==> config.mk <==
export PLATFORM = ihp-sg13g2
export DESIGN_NAME = pod_line_packer_flat
export DESIGN_NICKNAME = d
export VERILOG_FILES = /design/src/rtl/pod_line_packer_pkg.sv /design/src/rtl/pod_line_packer_if.sv /design/src/rtl/pod_line_oreg.sv /design/src/rtl/pod_line_packer.sv /design/src/flat_wrapper.sv
export SDC_FILE = /design/constraint.sdc
export NUM_CORES = 2
export LEC_CHECK = 0
export BUFFER_PORTS_ARGS = -buffer_cell sg13g2_buf_4
export CORE_MARGIN = 30
export CORE_UTILIZATION = 58
export CTS_CLUSTER_SIZE = 7
export DETAILED_ROUTE_END_ITERATION = 10
export MAX_ROUTING_LAYER = Metal4
export PLACE_DENSITY = 0.82
export SLEW_MARGIN = 40
export SYNTH_ARGS = -nofsm -noshare
export SYNTH_HDL_FRONTEND = slang
export SYNTH_SLANG_ARGS = --single-unit
==> constraint.sdc <==
create_clock -name clk -period 29.7 [get_ports clk]
set_input_delay 4.455 -clock clk [delete_from_list [all_inputs] [get_ports clk]]
set_output_delay 4.455 -clock clk [all_outputs]
set_load 0.03 [all_outputs]
==> src/rtl/pod_line_packer_pkg.sv <==
// Shared pod NoC sizing and lane helpers.
// Used by the line packer, pod memory and the unpacker.
package pod_noc_pkg;

    localparam int D_W        = 64;
    localparam int OFFCHIP_DW = 512;
    localparam int ADDR_W     = 14;
    localparam int RATIO      = OFFCHIP_DW / D_W;
    localparam int CNT_W      = $clog2(RATIO) + 1;
    localparam int LANE_W     = $clog2(RATIO);
    localparam int OFF_W      = $clog2(OFFCHIP_DW);

    // Bit offset of lane k inside a line.
    function automatic logic [OFF_W-1:0] lane_sel(
        input logic [LANE_W-1:0] k
    );
        return OFF_W'(k) * OFF_W'(D_W);
    endfunction

    // Mask with the lowest n lanes set.
    function automatic logic [RATIO-1:0] mask_of(
        input logic [CNT_W-1:0] n
    );
        logic [RATIO-1:0] m;
        m = '0;
        for (int i = 0; i < RATIO; i++) begin
            m[i] = (i < int'(n));
        end
        return m;
    endfunction

endpackage

==> src/rtl/pod_line_packer_if.sv <==
// Beat input and line output handshake bundle.
// Master is the upstream feeder side; slave is the packer.
interface pod_line_packer_if;
    import pod_noc_pkg::*;

    logic                  in_valid;
    logic                  in_ready;
    logic [ADDR_W-1:0]     in_addr;
    logic [D_W-1:0]        in_data;
    logic                  in_last;
    logic                  out_valid;
    logic                  out_ready;
    logic [ADDR_W-1:0]     out_addr;
    logic [OFFCHIP_DW-1:0] out_data;
    logic [RATIO-1:0]      out_mask;

    modport master (
        output in_valid, in_addr, in_data, in_last, out_ready,
        input  in_ready, out_valid, out_addr, out_data, out_mask
    );

    modport slave (
        input  in_valid, in_addr, in_data, in_last, out_ready,
        output in_ready, out_valid, out_addr, out_data, out_mask
    );

endinterface

==> src/rtl/pod_line_oreg.sv <==
// Output holding register for packed lines.
// Loads only when free, holds while stalled.
module pod_line_oreg
    import pod_noc_pkg::*;
(
    input  logic                  clk,
    input  logic                  rst,
    input  logic                  load,
    input  logic [OFFCHIP_DW-1:0] ld_data,
    input  logic [ADDR_W-1:0]     ld_addr,
    input  logic [RATIO-1:0]      ld_mask,
    input  logic                  ready,
    output logic                  valid,
    output logic [OFFCHIP_DW-1:0] data,
    output logic [ADDR_W-1:0]     addr,
    output logic [RATIO-1:0]      mask
);

    // Capture a new line, or drop valid once it is taken.
    always_ff @(posedge clk or posedge rst) begin
        if (rst) begin
            valid <= 1'b0;
            data  <= '0;
            addr  <= '0;
            mask  <= '0;
        end else if (load) begin
            valid <= 1'b1;
            data  <= ld_data;
            addr  <= ld_addr;
            mask  <= ld_mask;
        end else if (ready) begin
            valid <= 1'b0;
        end
    end

endmodule

==> src/rtl/pod_line_packer.sv <==
// Packs contiguous-address beats into one off-chip line.
// Discontinuity, a full line or in_last closes the line.
module pod_line_packer
    import pod_noc_pkg::*;
(
    input  logic             clk,
    input  logic             rst,
    pod_line_packer_if.slave bus
);

    logic [OFFCHIP_DW-1:0] asm_data, nxt_data, merged;
    logic [ADDR_W-1:0]     asm_addr, nxt_addr, base;
    logic [CNT_W-1:0]      asm_cnt, nxt_cnt;
    logic [ADDR_W-1:0]     exp_addr;
    logic                  empty, contig, acc, free;
    logic                  ld;
    logic [OFFCHIP_DW-1:0] ld_data;
    logic [ADDR_W-1:0]     ld_addr;
    logic [RATIO-1:0]      ld_mask;
    logic                  o_valid;
    logic [OFFCHIP_DW-1:0] o_data;
    logic [ADDR_W-1:0]     o_addr;
    logic [RATIO-1:0]      o_mask;

    assign free         = !o_valid || bus.out_ready;
    assign bus.in_ready = free && !rst;
    assign acc          = bus.in_valid && bus.in_ready;
    assign exp_addr     = asm_addr + ADDR_W'(asm_cnt);
    assign empty        = (asm_cnt == '0);
    assign contig       = !empty && (bus.in_addr == exp_addr);

    // Next assembly state and the line handed to the output register.
    always_comb begin
        nxt_data = asm_data;
        nxt_addr = asm_addr;
        nxt_cnt  = asm_cnt;
        ld       = 1'b0;
        ld_data  = asm_data;
        ld_addr  = asm_addr;
        ld_mask  = mask_of(asm_cnt);
        merged   = asm_data;
        merged[lane_sel(asm_cnt[LANE_W-1:0]) +: D_W] = bus.in_data;
        base     = empty ? bus.in_addr : asm_addr;
        if (acc) begin
            if (empty || contig) begin
                if (bus.in_last || asm_cnt == CNT_W'(RATIO - 1)) begin
                    ld       = 1'b1;
                    ld_data  = merged;
                    ld_addr  = base;
                    ld_mask  = mask_of(asm_cnt + CNT_W'(1));
                    nxt_data = '0;
                    nxt_addr = base;
                    nxt_cnt  = '0;
                end else begin
                    nxt_data = merged;
                    nxt_addr = base;
                    nxt_cnt  = asm_cnt + CNT_W'(1);
                end
            end else begin
                ld       = 1'b1;
                nxt_data = '0;
                nxt_data[D_W-1:0] = bus.in_data;
                nxt_addr = bus.in_addr;
                nxt_cnt  = CNT_W'(1);
            end
        end
    end

    // Assembly buffer registers; reset discards any partial line.
    always_ff @(posedge clk or posedge rst) begin
        if (rst) begin
            asm_data <= '0;
            asm_addr <= '0;
            asm_cnt  <= '0;
        end else begin
            asm_data <= nxt_data;
            asm_addr <= nxt_addr;
            asm_cnt  <= nxt_cnt;
        end
    end

    pod_line_oreg u_oreg (
        .clk     (clk),
        .rst     (rst),
        .load    (ld),
        .ld_data (ld_data),
        .ld_addr (ld_addr),
        .ld_mask (ld_mask),
        .ready   (bus.out_ready),
        .valid   (o_valid),
        .data    (o_data),
        .addr    (o_addr),
        .mask    (o_mask)
    );

    assign bus.out_valid = o_valid;
    assign bus.out_data  = o_data;
    assign bus.out_addr  = o_addr;
    assign bus.out_mask  = o_mask;

endmodule

==> src/flat_wrapper.sv <==
// flat-port wrapper written by rule: the top's interface ports become plain ports
module pod_line_packer_flat import pod_noc_pkg::*;
  (clk, rst, bus_in_valid, bus_in_addr, bus_in_data, bus_in_last, bus_out_ready, bus_in_ready, bus_out_valid, bus_out_addr, bus_out_data, bus_out_mask);
  pod_line_packer_if bus_i ();
  input  logic clk;
  input  logic rst;
  input wire logic [$bits(bus_i.in_valid)-1:0] bus_in_valid;
  input wire logic [$bits(bus_i.in_addr)-1:0] bus_in_addr;
  input wire logic [$bits(bus_i.in_data)-1:0] bus_in_data;
  input wire logic [$bits(bus_i.in_last)-1:0] bus_in_last;
  input wire logic [$bits(bus_i.out_ready)-1:0] bus_out_ready;
  output wire logic [$bits(bus_i.in_ready)-1:0] bus_in_ready;
  output wire logic [$bits(bus_i.out_valid)-1:0] bus_out_valid;
  output wire logic [$bits(bus_i.out_addr)-1:0] bus_out_addr;
  output wire logic [$bits(bus_i.out_data)-1:0] bus_out_data;
  output wire logic [$bits(bus_i.out_mask)-1:0] bus_out_mask;
  assign bus_i.in_valid = bus_in_valid;
  assign bus_i.in_addr = bus_in_addr;
  assign bus_i.in_data = bus_in_data;
  assign bus_i.in_last = bus_in_last;
  assign bus_i.out_ready = bus_out_ready;
  assign bus_in_ready = bus_i.in_ready;
  assign bus_out_valid = bus_i.out_valid;
  assign bus_out_addr = bus_i.out_addr;
  assign bus_out_data = bus_i.out_data;
  assign bus_out_mask = bus_i.out_mask;
  pod_line_packer u_core (.clk(clk), .rst(rst), .bus(bus_i));
endmodule
Word level (Yosys, flattened, before mapping)
Index checks and enable logic that the tools add are counted.
{"block": "totals", "reg_bits": 1065, "latchBits": 0, "mem_bits_rw": 0, "romBits": 0, "inputBits": 83, "output_inout_bits": 536, "mem_count": 0}
{"block": "classes", "addsub": 3, "n_mul": 0, "n_div": 0, "order_cmp": 16, "eq_ne": 2, "n_shift": 2, "muxes": 21, "n_bitwise": 0, "n_reduce_logical": 11}
{"op": "$mux 512", "count": 5}
{"op": "$bwmux 512", "count": 1}
{"op": "$shift 64x11->512 const A", "count": 1}
{"op": "$shiftx 64x11->512", "count": 1}
{"op": "$mux 14", "count": 5}
{"op": "$lt 3x4->1 const A", "count": 8}
{"op": "$mux 8", "count": 3}
{"op": "$lt 1x4->1 const A", "count": 4}
{"op": "$lt 2x4->1 const A", "count": 4}
{"op": "$add 14x4->14", "count": 1}
{"op": "$eq 14x14->1", "count": 1}
{"op": "$neg 9->11", "count": 1}
{"op": "$mux 4", "count": 2}
{"op": "$mux 1", "count": 5}
{"op": "$add 4x1->4 const B", "count": 1}
{"op": "$eq 4x3->1 const B", "count": 1}
{"op": "$logic_not 4->1", "count": 1}
{"op": "$logic_and 1x1->1", "count": 3}
{"op": "$logic_not 1->1", "count": 3}
{"op": "$logic_or 1x1->1", "count": 3}
{"op": "$reduce_bool 2->1", "count": 1}

Depth between registers and ports, before layout
{"block": "depth", "depth_word": 7, "depth_mapped": 18}

Hierarchy
Synthesis repeated with hierarchy kept, for this count alone.
{"block": "unflattened", "cells_unflattened": 3923, "area_unflattened_um2": 92675.7}
{"mod": "pod_line_packer", "instances": 1, "cells_per_inst": 2791, "area_each_um2": 54925.3}
{"mod": "pod_line_oreg", "instances": 1, "cells_per_inst": 1132, "area_each_um2": 37750.4}

Worst setup path before layout
OpenSTA, ideal clock, no wires.
{"block": "synth_timing", "path_kind": "input -> output", "from": "in bus_out_ready", "to": "out bus_in_ready", "arrival_ps": 4730, "required_time_ps": 25245, "slack_ps": 20515, "path_stages": 2, "n_path_buf": 0, "cell_sequence": "inv_1 > a21oi_1"}
{"block": "synth_via", "elab_chain_len": 2}
{"item": "from (decl)", "line": "flat_wrapper.sv:11", "source": "input wire logic [$bits(bus_i.out_ready)-1:0] bus_out_ready;"}
{"item": "$logic_or 1x1->1", "line": "pod_line_packer.sv:25", "source": "assign free = !o_valid || bus.out_ready;"}
{"item": "$logic_and 1x1->1", "line": "pod_line_packer.sv:26", "source": "assign bus.in_ready = free && !rst;"}
{"item": "to (decl)", "line": "flat_wrapper.sv:12", "source": "output wire logic [$bits(bus_i.in_ready)-1:0] bus_in_ready;"}
Every way passes these cells.

Worst setup path after layout
Ends and elaborated chain as after synthesis.

==> run metrics <==
status=finished, violations left; failing checks=max-fanout violations; final hold vios=0; syn_nets=5286; global-route wire length before repair=356 mm; # resized after CTS=0; Setup crit end kind=output port; CTS H-tree depth=5; vias in the first global route=44228; placed instance area=99600 um2; Via density=7.35; Die Y=459 um; Routed Antenna Nets=0; Design Area, Final=109000 um2; layout cell share with drive strength beyond 1=13.2%; Antenna diodes=0; # Post-CTS Setup Buffers=0; CP Data Required Time=25240 ps; largest net degree at the start of global routing=17; Final period util=31.4%; Initial Util=58.3%; antenna violations before repair=0; Max-cap violations=0; Inserted Clock Buffers=202; Via Count=46252; Cells after Synth=5203; Setup TNS=0 ps; DP Worst Slack=20380 ps; P_leak=4010 nW; Clock Latency Late Sink=420 ps; Seq cells post-synth=1065; skew final=18.4 ps; Yosys cell types=33; PD cells=44.4 nW/um2; PnR worst setup slack=20380 ps; num rows=105; Worst-Margin Slew=876 ps; Initial DRC Count=3872; die area=210000 um2; synthesized area=92200 um2; routability congestion estimate from global placement=0.733; worst ir drop on vdd=1.33 mV; Bufs on Longest Clock Path=4; r2r worst-path depth=15; count of input and output buffers=618; die width=459 um; crit path launch type=input port; # IOs=619; Avg WL per Cell=39.1 um; clock root cell=buf_16; max-fanout violation count=1; # DRC=0; Tot GR Track Use=20.1%; minimum clock period=9320 ps; commonest non-fill, non-tap cells in the layout=o21ai_1 (1324), dfrbpq_1 (1065), buf_1 (915); hold_buf cts=0; HP Class=reg -> reg; DR pass1 iterations=5; Highest Clock Rate=107 MHz; CP arrival=4870 ps; TritonCTS Sinks=1065; clock-pin slew on the worst setup and hold paths=20 ps; dpl hpwl=190 mm; Area growth syn-to-layout=18.4%; Tap Count=0; Final Setup Violations=0; critical path peak fanout=3; sequential area share after synthesis=56.6%; drt total wl=246 mm; CTS tree=built; Hold Path Depth=2; core footprint=158000 um2; unrepaired setup endpoints after global routing=false; Layout Nets=6371; critical path class=in -> out; relative slew slack=65.1%; Avg Cell Area, Syn=17.7 um2; total gr overflow=0; max-slew violation count=0; Synth Warn #=1; most common cell after layout, fill and taps aside=o21ai_1
flip-flops by register name (all words and copies together), names as in the netlist:
name	count
u_core.u_oreg.valid	1
u_core.asm_cnt	4
u_core.asm_data	512
u_core.u_oreg.mask	8
u_core.u_oreg.addr	14
u_core.u_oreg.data	512
u_core.asm_addr	14
power breakdown:
group	switching (mW)	internal, mW	total [mW]
Clock	0.470	1.03	1.50
Sequential	0.113	2.29	2.41
Combinational	0.593	0.344	0.937
path summary, 6_finish.rpt:
| check | startpoint | end | slack [ps] |
|---|---|---|---|
| max | bus_out_ready | bus_in_ready | 20380 |
| min | u_core.u_oreg.data[147]$_DFFE_PP0P_ | u_core.u_oreg.data[147]$_DFFE_PP0P_ | 280 |
| max reg2reg | u_core.asm_cnt[1]$_DFFE_PP0P_ | u_core.asm_data[34]$_DFFE_PP0P_ | 25490 |
| min reg2reg | u_core.u_oreg.data[147]$_DFFE_PP0P_ | u_core.u_oreg.data[147]$_DFFE_PP0P_ | 280 |
| max in group asynchronous | rst | u_core.u_oreg.data[116]$_DFFE_PP0P_ | 23080 |
| min in group asynchronous | rst | u_core.u_oreg.data[392]$_DFFE_PP0P_ | 4390 |
area by class of cell:
cell class                 instances  area, um2
fill                            6638      49000
timing repair buffer            1533      15600
clock buffer                     210       9530
multi-input combinational       3028      29300
inverter                         458       2490
clock inverter                     1       5.44
sequential                      1065      52200
kinds of logic (layout without fill, tap and decap cells):
logic type | after synthesis | in the layout | synth area share, %
compound gates | 2199 | 2199 | 23.8
buf+inv | 1110 | 2202 | 11.6
flops | 1065 | 1065 | 56.6
simple gates | 796 | 796 | 7.41
mux | 18 | 18 | 0.354
xor+xnor | 15 | 15 | 0.236
metal layers:
metal | up-vias | wire, um | track usage [%]
Metal1 | 21093 | - | -
Metal2 | 22244 | 114000 | 35.3
Metal3 | 2915 | 110000 | 23.1
Metal4 | 0 | 21000 | 1.10
Metal5 | - | 0 | -
critical path, cell delays in order:
cell	delay [ps]
buf_4	70
inv_1	40
a21oi_1	140
buf_4	160
cell usage after synthesis:
library cell | n | area share (%)
nor4_2 | 2 | 0.047
nand4_1 | 196 | 2.3
and2_1 | 20 | 0.20
a21o_1 | 261 | 3.6
inv_1 | 458 | 2.7
a22oi_1 | 7 | 0.082
or3_1 | 1 | 0.014
nor2_1 | 84 | 0.66
buf_4 | 83 | 1.3
nor3_1 | 7 | 0.069
buf_1 | 273 | 2.1
o21ai_1 | 1324 | 13
nand3_1 | 80 | 0.79
a21oi_1 | 412 | 4.1
nand2_2 | 1 | 0.012
buf_8 | 92 | 2.4
xnor2_1 | 12 | 0.19
nor2b_1 | 8 | 0.079
nand2b_1 | 11 | 0.11
and3_1 | 3 | 0.041
buf_16 | 27 | 1.3
dfrbpq_1 | 1065 | 57
mux2_1 | 18 | 0.35
nand2_1 | 371 | 2.9
nor2_2 | 1 | 0.012
or4_1 | 4 | 0.063
buf_2 | 177 | 1.7
or2_1 | 4 | 0.039
and4_1 | 1 | 0.016
xor2_1 | 3 | 0.047
and4_2 | 1 | 0.018
a221oi_1 | 195 | 3.1
nand3b_1 | 1 | 0.014
stage by stage:
step / hold WS (ps) / cells / power [mW] / util [%]
6_report: 282 / 6295 / 4.85 / 69.0
5_1_grt: 277 / 6295 / 4.97 / 69.0
4_1_cts: 263 / 6295 / 4.83 / 69.0
3_5_place_dp: 279 / 6084 / 3.34 / 63.0
3_3_place_gp: 275 / 6084 / 3.32 / 63.0
2_1_floorplan: 269 / 5203 / 3.03 / -
No activity file was read; power rests on OpenSTA's default activity.
